**src/rtl/pdp8_pkg.sv**
```systemverilog
// Shared PDP-8 widths and the enumerated types used by the memory arbiter.
package pdp8_pkg;

  localparam int ADDR_WIDTH = 12;
  localparam int DATA_WIDTH = 12;

  // EXEC slot payload layout: {is_wr, addr, wdata}
  localparam int EXEC_PAYLOAD_W = 1 + ADDR_WIDTH + DATA_WIDTH;

  typedef enum logic [1:0] {
    IDLE,
    ISSUE,
    WAIT,
    RESP
  } arb_state_t;

  typedef enum logic {
    REQ_IFU,
    REQ_EXEC
  } requester_t;

endpackage

```
**src/rtl/req_slot.sv**
```systemverilog
// One-entry request holding register. A load while the slot is occupied is
// refused and flagged through ovf, unless the slot is being cleared in the
// same cycle, in which case the new request replaces the old one.
module req_slot #(
  parameter int WIDTH = 12
) (
  input  logic             clk,
  input  logic             reset_n,
  input  logic             load,
  input  logic             clear,
  input  logic [WIDTH-1:0] din,
  output logic             valid,
  output logic [WIDTH-1:0] dout,
  output logic             ovf
);

  assign ovf = load && valid && !clear;

  // Accept a new request when empty or being freed, otherwise drop it on clear.
  always_ff @(posedge clk or negedge reset_n) begin
    if (!reset_n) begin
      valid <= 1'b0;
      dout  <= '0;
    end else if (load && (!valid || clear)) begin
      valid <= 1'b1;
      dout  <= din;
    end else if (clear) begin
      valid <= 1'b0;
    end
  end

endmodule

```
**src/rtl/mem_arbiter.sv**
```systemverilog
// Round-robin arbiter sharing the single PDP-8 memory port between the
// instruction fetch unit and the execute unit. Each requester owns one
// holding slot; a four-state FSM issues the winner's access, waits out the
// fixed read latency and returns data or a write acknowledge.
module mem_arbiter
  import pdp8_pkg::*;
#(
  parameter int RD_LAT = 1
) (
  input  logic                  clk,
  input  logic                  reset_n,
  input  logic                  ifu_rd_req,
  input  logic [ADDR_WIDTH-1:0] ifu_rd_addr,
  output logic [DATA_WIDTH-1:0] ifu_rd_data,
  output logic                  ifu_rd_valid,
  input  logic                  exec_rd_req,
  input  logic [ADDR_WIDTH-1:0] exec_rd_addr,
  output logic [DATA_WIDTH-1:0] exec_rd_data,
  output logic                  exec_rd_valid,
  input  logic                  exec_wr_req,
  input  logic [ADDR_WIDTH-1:0] exec_wr_addr,
  input  logic [DATA_WIDTH-1:0] exec_wr_data,
  output logic                  exec_wr_ack,
  output logic                  mem_rd_req,
  output logic                  mem_wr_req,
  output logic [ADDR_WIDTH-1:0] mem_addr,
  output logic [DATA_WIDTH-1:0] mem_wdata,
  input  logic [DATA_WIDTH-1:0] mem_rd_data,
  output logic                  ovf_err
);

  localparam logic [2:0] LAT_INIT = 3'(RD_LAT);

  arb_state_t state, next_state;
  requester_t last_grant, grant_sel;
  logic       grant_en;
  logic       capture;
  logic [2:0] lat_cnt;

  logic                      ifu_valid, ifu_ovf, ifu_clear;
  logic [ADDR_WIDTH-1:0]     ifu_addr_q;
  logic                      exec_valid, exec_ovf, exec_clear, exec_load;
  logic [EXEC_PAYLOAD_W-1:0] exec_din, exec_q;
  logic                      exec_is_wr;
  logic [ADDR_WIDTH-1:0]     exec_addr_q;
  logic [DATA_WIDTH-1:0]     exec_wdata_q;

  // A simultaneous read and write from EXEC keeps the write; the read is lost.
  assign exec_load = exec_rd_req || exec_wr_req;
  assign exec_din  = exec_wr_req ? {1'b1, exec_wr_addr, exec_wr_data}
                                 : {1'b0, exec_rd_addr, {DATA_WIDTH{1'b0}}};

  assign exec_is_wr   = exec_q[EXEC_PAYLOAD_W-1];
  assign exec_addr_q  = exec_q[DATA_WIDTH +: ADDR_WIDTH];
  assign exec_wdata_q = exec_q[DATA_WIDTH-1:0];

  // Slots are freed in the response cycle of the transaction they fed.
  assign ifu_clear  = (state == RESP) && (last_grant == REQ_IFU);
  assign exec_clear = (state == RESP) && (last_grant == REQ_EXEC);

  req_slot #(.WIDTH(ADDR_WIDTH)) u_ifu_slot (
    .clk     (clk),
    .reset_n (reset_n),
    .load    (ifu_rd_req),
    .clear   (ifu_clear),
    .din     (ifu_rd_addr),
    .valid   (ifu_valid),
    .dout    (ifu_addr_q),
    .ovf     (ifu_ovf)
  );

  req_slot #(.WIDTH(EXEC_PAYLOAD_W)) u_exec_slot (
    .clk     (clk),
    .reset_n (reset_n),
    .load    (exec_load),
    .clear   (exec_clear),
    .din     (exec_din),
    .valid   (exec_valid),
    .dout    (exec_q),
    .ovf     (exec_ovf)
  );

  // FSM state and the current grant owner; last_grant doubles as the winner.
  always_ff @(posedge clk or negedge reset_n) begin
    if (!reset_n) begin
      state      <= IDLE;
      last_grant <= REQ_EXEC;
    end else begin
      state <= next_state;
      if (grant_en) last_grant <= grant_sel;
    end
  end

  // Next-state decode, arbitration and the one-cycle strobes/pulses.
  always_comb begin
    next_state    = state;
    grant_en      = 1'b0;
    grant_sel     = last_grant;
    capture       = 1'b0;
    mem_rd_req    = 1'b0;
    mem_wr_req    = 1'b0;
    ifu_rd_valid  = 1'b0;
    exec_rd_valid = 1'b0;
    exec_wr_ack   = 1'b0;
    case (state)
      IDLE: begin
        if (ifu_valid || exec_valid) begin
          grant_en   = 1'b1;
          next_state = ISSUE;
          if (ifu_valid && exec_valid)
            grant_sel = (last_grant == REQ_IFU) ? REQ_EXEC : REQ_IFU;
          else if (ifu_valid)
            grant_sel = REQ_IFU;
          else
            grant_sel = REQ_EXEC;
        end
      end
      ISSUE: begin
        if ((last_grant == REQ_EXEC) && exec_is_wr) begin
          mem_wr_req = 1'b1;
          next_state = RESP;
        end else begin
          mem_rd_req = 1'b1;
          next_state = WAIT;
        end
      end
      WAIT: begin
        if (lat_cnt == 3'd1) begin
          capture    = 1'b1;
          next_state = RESP;
        end
      end
      RESP: begin
        if (last_grant == REQ_IFU) ifu_rd_valid = 1'b1;
        else if (exec_is_wr)       exec_wr_ack  = 1'b1;
        else                       exec_rd_valid = 1'b1;
        next_state = IDLE;
      end
      default: next_state = IDLE;
    endcase
  end

  // Latency counter: loaded when a read is issued, counts down while waiting.
  always_ff @(posedge clk or negedge reset_n) begin
    if (!reset_n) begin
      lat_cnt <= '0;
    end else if (mem_rd_req) begin
      lat_cnt <= LAT_INIT;
    end else if (state == WAIT) begin
      lat_cnt <= lat_cnt - 3'd1;
    end
  end

  // Memory address/data are latched on grant so they hold between accesses.
  always_ff @(posedge clk or negedge reset_n) begin
    if (!reset_n) begin
      mem_addr  <= '0;
      mem_wdata <= '0;
    end else if (grant_en) begin
      if (grant_sel == REQ_IFU) begin
        mem_addr <= ifu_addr_q;
      end else begin
        mem_addr  <= exec_addr_q;
        mem_wdata <= exec_wdata_q;
      end
    end
  end

  // Read data is captured for the winner and held until its next read.
  always_ff @(posedge clk or negedge reset_n) begin
    if (!reset_n) begin
      ifu_rd_data  <= '0;
      exec_rd_data <= '0;
    end else if (capture) begin
      if (last_grant == REQ_IFU) ifu_rd_data  <= mem_rd_data;
      else                       exec_rd_data <= mem_rd_data;
    end
  end

  // Sticky flag for any dropped request; only reset clears it.
  always_ff @(posedge clk or negedge reset_n) begin
    if (!reset_n) begin
      ovf_err <= 1'b0;
    end else if (ifu_ovf || exec_ovf || (exec_rd_req && exec_wr_req)) begin
      ovf_err <= 1'b1;
    end
  end

endmodule

```
**config.mk**
```make
export PLATFORM = asap7
export DESIGN_NAME = mem_arbiter
export DESIGN_NICKNAME = d
export VERILOG_FILES = /design/src/rtl/pdp8_pkg.sv /design/src/rtl/req_slot.sv /design/src/rtl/mem_arbiter.sv
export SDC_FILE = /design/constraint.sdc
export NUM_CORES = 1
export LEC_CHECK = 0
export BUFFER_PORTS_ARGS = -buffer_cell BUFx2_ASAP7_75t_R
export CAP_MARGIN = 20
export CORE_UTILIZATION = 50
export CORNER = TC
export DETAILED_ROUTE_END_ITERATION = 10
export GPL_TIMING_DRIVEN = 0
export PLACE_DENSITY_LB_ADDON = 0.08
export SYNTH_ARGS = -nofsm -noshare
export SYNTH_HDL_FRONTEND = slang
export SYNTH_SLANG_ARGS = --single-unit
```
**constraint.sdc**
```tcl
# times in ps, capacitances in fF
create_clock -name clk -period 270 [get_ports clk]
set_clock_uncertainty 15 [all_clocks]
set_input_delay 40.5 -clock clk [delete_from_list [all_inputs] [get_ports clk]]
set_output_delay 40.5 -clock clk [all_outputs]
set_load 1 [all_outputs]
```
# Word-level counts from Yosys, hierarchy flattened
# Cells that the tools add are included.
classes:
  addsub: 1
  n_eq_ne: 6
  muxes: 32
  bitwise: 1
  reduce_logical: 29
op_table:
  columns: ["cell", "n"]
  rows:
  - ["$mux 1", 25]
  - ["$mux 25", 1]
  - ["$mux 12", 1]
  - ["$logic_and 1x1->1", 11]
  - ["$pmux 2 s4", 1]
  - ["$reduce_and 2->1", 4]
  - ["$logic_or 1x1->1", 6]
  - ["$mux 3", 2]
  - ["$reduce_bool 2->1", 3]
  - ["$eq 2x2->1 const B", 2]
  - ["$logic_not 1->1", 4]
  - ["$mux 2", 2]
  - ["$ne 2x2->1 const B", 2]
  - ["$eq 3x1->1 const B", 1]
  - ["$sub 3x1->3 const B", 1]
  - ["$eq 2x1->1 const B", 1]
  - ["$logic_not 2->1", 1]
  - ["$not 1->1", 1]
totals:
  reg_bits: 94
  output_inout_bits: 54

# Longest topological paths before layout
# Gate-level depths: netlist of run 1.
depth:
  word_depth: 6
  ltp_mapped: 7

# Hierarchy
# A second synthesis of run 1 with hierarchy kept.
hier_totals:
  cells_unflattened: 508
  area_unflattened_um2: 72.361
by_module_without_submodules:
  columns: ["module", "n_inst", "cells_each", "area_each_um2"]
  rows:
  - ["mem_arbiter", 1, 331, 45.067]
  - ["req_slot at u_exec_slot", 1, 118, 18.269]
  - ["req_slot at u_ifu_slot", 1, 59, 9.025]

# Least setup slack after synthesis of run 1
# Ideal clock, no wire load.
synth_path:
  path_kind: "register -> register"
  from: "register last_grant"
  to: "register mem_wdata[10]"
  setup_time_ps: 18.8
  t_arrival_ps: 232.6
  slack_ps: 3.6
  path_stages_with_launch: 6
  path_buffers: 1
  synth_period_minus_slack_ps: 266.4
  path_cell_list: "DFFASRHQNx1 -> INVx2 -> AOI211x1 -> BUFx3 -> NAND2x1 -> OA21x2"
synth_between:
  elab_chain_len: 5
synth_rtl:
  columns: ["item", "line_no", "text"]
  rows:
  - ["start: declaration", "mem_arbiter.sv:35", "requester_t last_grant, grant_sel;"]
  - ["start signal: assignment", "mem_arbiter.sv:90", "if (grant_en) last_grant <= grant_sel;"]
  - ["$mux 1", "mem_arbiter.sv:111", "grant_sel = (last_grant == REQ_IFU) ? REQ_EXEC : REQ_IFU;"]
  - ["$mux 1", "mem_arbiter.sv:110", "if (ifu_valid && exec_valid)"]
  - ["$mux 1", "mem_arbiter.sv:107", "if (ifu_valid || exec_valid) begin"]
  - ["$mux 1 (*)", "mem_arbiter.sv:105", "case (state)"]
  - ["$reduce_and 2->1 (no source line) (*)", null, null]
  - ["end signal: assignment", "mem_arbiter.sv:164", "mem_wdata <= exec_wdata_q;"]
  - ["end: declaration", "mem_arbiter.sv:27", "output logic [DATA_WIDTH-1:0] mem_wdata,"]
# Mark *: on every way between the ends. The rest lies on a longest branch, timed or not.
# A chain may end at the register's enable or synchronous reset.

# Worst setup path after layout of run 1
layout_path:
  from: "register state[1]"
  to: "register mem_wdata[5]"
layout_between:
  elab_chain_len: 3
  elab_cells_between_ends: 4
  classes_between: "mux (2); reduce/logical (2)"
layout_rtl:
  columns: ["item", "line_no", "text"]
  rows:
  - ["start: declaration", "mem_arbiter.sv:34", "arb_state_t state, next_state;"]
  - ["start signal: assignment", "mem_arbiter.sv:89", "state <= next_state;"]
  - ["$logic_not 2->1 (*)", "mem_arbiter.sv:105", null]
  - ["$mux 1", "mem_arbiter.sv:105", null]
  - ["$reduce_and 2->1 (no source line) (*)", null, null]
# Marks and branches as above.

==> results.cfg, run 1 <==
[die]
ioPinCount = 119
die_w_um = 13.5
die_h_um = 13.5
start_util_pct = 51.0
rows = 42
core-area_um2 = 130
die_area_um2 = 183

[final_layout]
fin_area_um2 = 96.6
syn2layout_area_growth_pct = 45.2
final_cell_mix = BUFx2 (210), DFFASRHQNx1 (94), TIEHIx1 (94)
fill_cells = 653
layoutNonFillerInstCount = 864
layout_commonest_cell = BUFx2
diodes = 0
nets = 840
fin_util_pct = 74.1
drive_above_1_share_pct = 51.0

[power_and_ir_drop]
p_leak_nw = 73.2
p_per_area_mw_per_mm2 = 24400
finalPower_mw = 2.36
ir_worst_vdd_v = 0.00826

[placed_design]
place_area_um2 = 82.2
post-place-ws_ps = -24.3
port_buffers = 117
routabilityCongestion = 0.549
dpl.hpwl_um = 1040
dp_cells = 726

[logic_synthesis]
synth.avg_cell_area_um2 = 0.155
syn-cell-area_um2 = 66.5
yosysSeqAreaShare_pct = 53.5
syn-instance-count = 430
synth-seq-cells = 94
synth_cell_type_count = 32
yosys_warnings = 1
ys.flop_type = DFFASRHQNx1
async_flop_share_pct = 100

[worst_setup_path]
worstPathArrival_ps = 323
crit_path_start_kind = flip-flop
crit_path_end_kind = flip-flop
max_stage_delay_ps = 64
path_max_fanout = 10
reg2reg_slack_ps = -19
crit_chain = BUFx12, BUFx12f, BUFx3, NAND2x2, AOI211x1, BUFx6f, NAND2x1, OA21x2
cp_data_required_time_ps = 304
critPathBufInv = 4
worstSetupPathType = reg -> reg
crit_family = buffers and inverters
slowest_stage = DFFASRHQNx1

[clock_tree]
clk_pin_slew_ps = 28
cts_buffers = 9
clock-sinks = 94
htree_num_levels = 3
cts_tree = done
insertion_delay_ps = 66
cts_buffer_depth = 2
cts-root-buf = BUFx4

[global_route]
grt_first_pass_wirelength_um = 2380
grt_remaining_overflow = 0
grt_max_degree = 38
grt_util_all_layers_pct = 10.3
grt_pass1_vias = 5038

[timing]
clock.fmax_mhz = 3460
relSlewSlack_pct = 66.1
tightestPinTransition_ps = 108
hold_viol = 0
tns_ps = -794
finalMaxSlewViolations = 0
rsz0062_at_grt = yes
setup_viol = 77
period_needed_ps = 289
finalWorstSetupSlack_ps = -18.8
period_share_pct = 107
whs_ps = 7.39

[detailed_routing]
drt_iter0_markers = 46
antenna_left = 0
vias = 5247
drt_first_pass_iters = 5
drc = 0
wl_per_cell_um = 1.75
post_drt_via_cell_ratio = 6.07
wirelength_um = 1510

[min_path]
hold_class = in -> reg

[run_status]
violations = setup timing
status = finished with violations

[flow_run]
max_cap_violations = 0
==> registers in the layout, indices dropped and copies added, names as in the netlist <==
| register | flops |
|---|---|
| exec_rd_data | 12 |
| ifu_rd_data | 12 |
| last_grant | 1 |
| lat_cnt | 3 |
| mem_addr | 12 |
| mem_wdata | 12 |
| ovf_err | 1 |
| state | 2 |
| u_exec_slot.dout | 25 |
| u_exec_slot.valid | 1 |
| u_ifu_slot.dout | 12 |
| u_ifu_slot.valid | 1 |
==> routing by layer <==
metal	track usage, %	wire length [um]
M2	22.5	538
M3	20.9	753
M4	3.05	146
M5	4.32	74
M6	0	0
M7	0	0
==> report_power, final <==
part	switching [mW]	internal [mW]	total (mW)
logic	0.540	0.710	1.25
registers	0.149	0.709	0.858
clock network	0.140	0.110	0.250
==> cells by family (layout without fill, tap and decap cells) <==
group                      after synthesis  in the layout  synth area share (%)
and+or+nand+nor                        109            109                  15.3
other                                    1             94                0.0657
xor gates and xnor gates                 1              1                 0.241
buffers and inverters                  101            358                  9.20
adders and majority gates                1              1                 0.197
DFF                                     94             94                  53.5
AOI/OAI and AO/OA                      123            123                  21.4
==> repair_timing <==
item                                   CTS  global route
hold buffers                            92             0
setup endpoints to repair               60            77
pin swaps                               10             3
resized for setup                       35            36
setup buffers                           20             6
gates cloned                             1             4
endpoints found under the hold margin   85             0
==> cells in the mapped netlist (2+ instances only) <==
master / instances / area [um2]
AND4x1: 14 / 1.43
NAND2x1: 52 / 4.55
AOI21x1: 14 / 1.63
BUFx6f: 7 / 1.02
BUFx3: 9 / 0.787
AND2x2: 28 / 2.45
BUFx2: 12 / 0.875
INVx1: 70 / 3.06
OR5x1: 2 / 0.233
OAI21x1: 2 / 0.233
NOR2x1: 3 / 0.262
INVx2: 2 / 0.117
AOI221x1: 12 / 2.45
AND3x1: 2 / 0.175
OA21x2: 50 / 5.10
NAND2x2: 2 / 0.292
AO21x1: 29 / 2.54
DFFASRHQNx1: 94 / 35.6
OR3x1: 2 / 0.175
AO22x2: 12 / 1.75
==> worst paths after layout <==
path                                                 startpoint                      endpoint  depth (start not counted)
worst max-delay path                       state[1]$_DFFE_PN0P_      mem_wdata[5]$_DFFE_PN0P_                          8
worst min-delay path                                 ifu_rd_req  u_ifu_slot.valid$_DFFE_PN0P_                          4
worst max register to register             state[1]$_DFFE_PN0P_      mem_wdata[5]$_DFFE_PN0P_                          8
worst min register to register  u_exec_slot.dout[3]$_DFFE_PN0P_      mem_wdata[3]$_DFFE_PN0P_                          2
max in group asynchronous                               reset_n        last_grant$_DFFE_PN1P_                          5
min in group asynchronous                               reset_n    ifu_rd_data[0]$_DFFE_PN0P_                          5
==> tightest hold or removal path, cell delays in order <==
cell and delay [ps]:
BUFx2 15, BUFx2 23, INVx1 17, NAND2x1 10
==> area by class of cell <==
cell class | instances | area (um2) | area share (%)
Tie cell | 94 | 4.11 | 4.25
Tap cell | 84 | 2.45 | 2.53
Inverter | 72 | 3.18 | 3.29
Clock buffer | 12 | 1.50 | 1.55
Buffer | 28 | 3.76 | 3.89
Timing Repair Buffer | 242 | 19.9 | 20.6
Multi-Input combinational cell | 234 | 25.8 | 26.7
Clock inverter | 4 | 0.321 | 0.332
Sequential cell | 94 | 35.6 | 36.9
Power figures use the tool's default switching activity.
==> inputs of run 2 (changes only) <==
Settings changed: SETUP_SLACK_MARGIN from default to 40.0, TNS_END_PERCENT from default to 20.
==> run 2 against run 1 <==
Compared with the run above: global-route usage down 0.072 points; the run still ends with setup timing unresolved; clock power decreased by 9.6%; maximum frequency decreased by 0.32%; die area stayed put; clock-buffer cell count down 1; worst setup slack got worse by 0.92 ps; via count grew 0.11%; first-iteration DRC count rose by 11%; sequential cell count is the same.
==> results.cfg, run 2 (same netlist as run 1, synthesis figures left out) <==
[run_status]
status = finished with violations
violations = setup timing

[global_route]
grt_max_degree = 40
grt_pass1_vias = 5013
grt_first_pass_wirelength_um = 2370
grt_util_all_layers_pct = 10.2
grt_remaining_overflow = 0

[die]
ioPinCount = 119
start_util_pct = 51.0
rows = 42
core-area_um2 = 130
die_area_um2 = 183
die_h_um = 13.5
die_w_um = 13.5

[clock_tree]
cts_tree = done
cts-root-buf = BUFx4
cts_buffers = 9
clock-sinks = 94
htree_num_levels = 3
clk_pin_slew_ps = 28
insertion_delay_ps = 66
cts_buffer_depth = 2

[power_and_ir_drop]
p_leak_nw = 72.8
switching_share_pct = 35.3
clock_power_share_pct = 9.8
pwr-share-seq_pct = 36.7
p_sw_uw = 816
finalPower_mw = 2.31
internal-power_mw = 1.50
p_per_area_mw_per_mm2 = 24100
ir_worst_vdd_v = 0.00816
p_comb_share_pct = 53.5

[final_layout]
drive_above_1_share_pct = 50.1
largest_reg_flops = 25
fin_area_um2 = 95.9
regMostFlops = u_exec_slot.dout
syn2layout_area_growth_pct = 44.1
final_cell_mix = BUFx2 (188), DFFASRHQNx1 (94), TIEHIx1 (94)
layout_commonest_cell = BUFx2
diodes = 0
fin_util_pct = 73.5
nets = 834
layoutNonFillerInstCount = 858

[worst_setup_path]
cp_data_required_time_ps = 215
worstSetupPathType = reg -> out
r2r_start = state[1]$_DFFE_PN0P_
rr_worst_depth = 8
crit_path_end_kind = output port
crit_path_start_kind = flip-flop
worstPathArrival_ps = 234
path_max_fanout = 3
r2r-end = mem_wdata[4]$_DFFE_PN0P_
reg2reg_slack_ps = -16

[timing]
hold_viol = 0
tns_ps = -418
finalMaxSlewViolations = 0
tightestPinTransition_ps = 98.6
period_needed_ps = 290
period_share_pct = 107
rsz0062_at_grt = yes
whs_ps = 2.22
clock.fmax_mhz = 3450
setup_viol = 48
relSlewSlack_pct = 69.2
finalWorstSetupSlack_ps = -19.7

[detailed_routing]
vias = 5253
drt_first_pass_iters = 3
post_drt_via_cell_ratio = 6.12
dr_wl_m4_um = 153
wirelength_um = 1480
antenna_left = 0
wl_m2_um = 522
drc = 0
drt_iter0_markers = 51
wl_per_cell_um = 1.72
dr_wl_m3_um = 724
top_layer_used = M5

[placed_design]
routabilityCongestion = 0.547
dpl.hpwl_um = 1020
place_area_um2 = 82.2
post-place-ws_ps = -21.9
port_buffers = 117
dp_cells = 726

[flow_run]
max_cap_violations = 0

[min_path]
hold_class = in -> async
-- run 2: cell types whose count changed in the layout (fill, tap and decap cells not counted), sizes merged --
cell and change:
BUF -7, INV +1
-- run 2: what timing repair did --
item / CTS / global route
setup buffers: 19 / 2
hold endpoints to repair: 81 / 0
gates cloned: 4 / 2
pin swaps: 26 / 22
setup endpoints to repair: 96 / 117
hold buffers: 89 / 0
gates resized for setup: 44 / 36
-- run 2: how the worst max path moves through the flow --
stage,from,to,cells after the start
floorplan,last_grant$_DFFE_PN1P_,mem_wdata[10]$_DFFE_PN0P_,5
global placement,reset_n,last_grant$_DFFE_PN1P_,1
detailed placement,last_grant$_DFFE_PN1P_,mem_wdata[5]$_DFFE_PN0P_,5
CTS,state[1]$_DFFE_PN0P_,mem_rd_req,4
global route,state[1]$_DFFE_PN0P_,mem_rd_req,4
finish,state[1]$_DFFE_PN0P_,mem_rd_req,4
-- run 2: layout make-up --
cell class / instances / area (um2)
fillers: 661 / 34.5
multi-input cells: 234 / 25.4
inverters: 72 / 3.19
well taps: 84 / 2.45
flip-flops and latches: 94 / 35.6
repair buffers: 235 / 19.3
tie cells: 94 / 4.11
clock inverters: 5 / 0.408
clock buffers: 11 / 1.17
plain buffers: 29 / 4.23
-- run 2: layer usage --
layer | track usage (%) | up-vias
M1 | - | 1978
M2 | 22.9 | 2852
M3 | 20.4 | 346
M4 | 2.91 | 77
M5 | 4.22 | 0
M6 | 0 | 0
M7 | 0 | -
-- run 2: power groups by stage --
stage / Clock, mW / Sequential [mW] / Combinational [mW]
6_report: 0.226 / 0.850 / 1.24
5_1_grt: 0.242 / 0.862 / 1.30
4_1_cts: 0.227 / 0.845 / 1.18
3_5_place_dp: 0 / 0.865 / 1.01
3_3_place_gp: 0 / 0.865 / 0.999
2_1_floorplan: 0 / 0.844 / 0.792
-- run 2: worst max-delay path: stages (launching register included) --
cell and delay [ps]:
DFFASRHQNx1 64, BUFx12 31, OA211x2 39, BUFx6f 19, BUFx6f 15
==> inputs of run 3 (changes only) <==
Settings changed: RECOVER_POWER from default to 25.
==> run 3 against run 2 <==
Compared with the run above: the run still ends with setup timing unresolved; global-route usage did not move; clock-buffer cell count did not move; clock power barely moved; first-iteration DRC count is 37% lower; via count fell by 0.40%; critical path type unchanged; critical endpoint unchanged.
==> results.cfg, run 3 (same netlist as run 1, synthesis figures left out) <==
[placed_design]
dpl.hpwl_um = 1020
routabilityCongestion = 0.547
port_buffers = 117
post-place-ws_ps = -21.9
dp_cells = 726

[die]
die_w_um = 13.5
start_util_pct = 51.0
ioPinCount = 119
core-area_um2 = 130
rows = 42
die_h_um = 13.5
die_area_um2 = 183

[detailed_routing]
drc = 0
drt_iter0_markers = 32
post_drt_via_cell_ratio = 6.10
antenna_left = 0
vias = 5232
wl_per_cell_um = 1.72
drt_first_pass_iters = 4
wirelength_um = 1480

[power_and_ir_drop]
p_per_area_mw_per_mm2 = 24200
ir_worst_vdd_v = 0.00816
p_leak_nw = 71.8

[timing]
clock.fmax_mhz = 3450
finalMaxSlewViolations = 0
setup_viol = 48
relSlewSlack_pct = 45.1
period_needed_ps = 289
tns_ps = -406
tightestPinTransition_ps = 176
rsz0062_at_grt = yes
period_share_pct = 107
finalWorstSetupSlack_ps = -19.4
hold_viol = 0

[global_route]
grt_util_all_layers_pct = 10.2
grt_pass1_vias = 5013
grt_max_degree = 40
grt_remaining_overflow = 0
grt_first_pass_wirelength_um = 2370

[worst_setup_path]
slowest_stage = DFFASRHQNx1
path_common_cell = BUFx6f
worstSetupPathType = reg -> out
path_max_fanout = 3
crit_family = buffers and inverters
crit_path_start_kind = flip-flop
cp_data_required_time_ps = 215
reg2reg_slack_ps = -15
critPathBufInv = 3
crit_path_end_kind = output port
crit_chain = BUFx12, OA211x2, BUFx6f, BUFx6f
max_stage_delay_ps = 64
worstPathArrival_ps = 234

[clock_tree]
cts_tree = done
clk_pin_slew_ps = 28
htree_num_levels = 3
clock-sinks = 94
insertion_delay_ps = 66
cts-root-buf = BUFx4
cts_buffers = 9
cts_buffer_depth = 2

[final_layout]
nets = 834
syn2layout_area_growth_pct = 43.3
largest_reg_flops = 25
regMostFlops = u_exec_slot.dout
layoutNonFillerInstCount = 858
fill_cells = 667
layout_commonest_cell = BUFx2
fin_util_pct = 73.1
drive_above_1_share_pct = 50.1
diodes = 0
final_cell_mix = BUFx2 (191), DFFASRHQNx1 (94), TIEHIx1 (94)

[flow_run]
max_cap_violations = 0

[run_status]
violations = setup timing
status = finished with violations

[min_path]
hold_class = in -> reg
## run 3: stage by stage
step / cell area [um2] / hold WS, ps / total power, mW
finish: 95.4 / 7.44 / 2.31
global route: 95.4 / 4.48 / 2.40
CTS: 94.2 / 1.85 / 2.25
detailed placement: 82.2 / 36.1 / 1.88
global placement: 81.6 / 48.6 / 1.86
floorplan: 70.6 / -1.17 / 1.64
## run 3: path summary, 6_finish.rpt
path                       cells after the start                      endpoint                     from
min reg2reg                                    1       mem_addr[4]$_DFFE_PN0P_  mem_addr[4]$_DFFE_PN0P_
max reg2reg                                    8      mem_wdata[4]$_DFFE_PN0P_     state[1]$_DFFE_PN0P_
min                                            4  u_ifu_slot.valid$_DFFE_PN0P_               ifu_rd_req
max in group asynchronous                      4        last_grant$_DFFE_PN1P_                  reset_n
max                                            4                    mem_rd_req     state[1]$_DFFE_PN0P_
min in group asynchronous                      4    ifu_rd_data[9]$_DFFE_PN0P_                  reset_n
## run 3: worst min-delay path, stage by stage
cell	delay [ps]
BUFx2	15
BUFx2	24
INVx1	16
NAND2x1	10
## run 3: per-layer routing
metal | track usage (%) | routed length, um
M3 | 20.4 | 728
M7 | 0 | 0
M6 | 0 | 0
M4 | 2.91 | 153
M5 | 4.22 | 77
M2 | 22.9 | 516
## run 3: what timing repair did
action / in CTS / in global routing
setup buffers: 19 / 2
hold buffers: 89 / 0
resized for setup: 44 / 36
pin swaps: 26 / 22
endpoints found under the setup margin: 96 / 117
hold endpoints to repair: 81 / 0
gates cloned: 4 / 2
## run 3: cell type report
type	count	area (um2)	area share [%]
plain buffers	29	4.23	4.43
clock buffers	11	1.17	1.22
repair buffers	235	18.8	19.7
flip-flops and latches	94	35.6	37.4
multi-input cells	234	25.4	26.6
inverters	72	3.19	3.35
tie cells	94	4.11	4.31
well taps	84	2.45	2.57
clock inverters	5	0.408	0.428
## run 3: power breakdown
group / switching (mW) / internal [mW]
sequential: 0.141 / 0.709
clock: 0.141 / 0.0849
combinational: 0.533 / 0.702
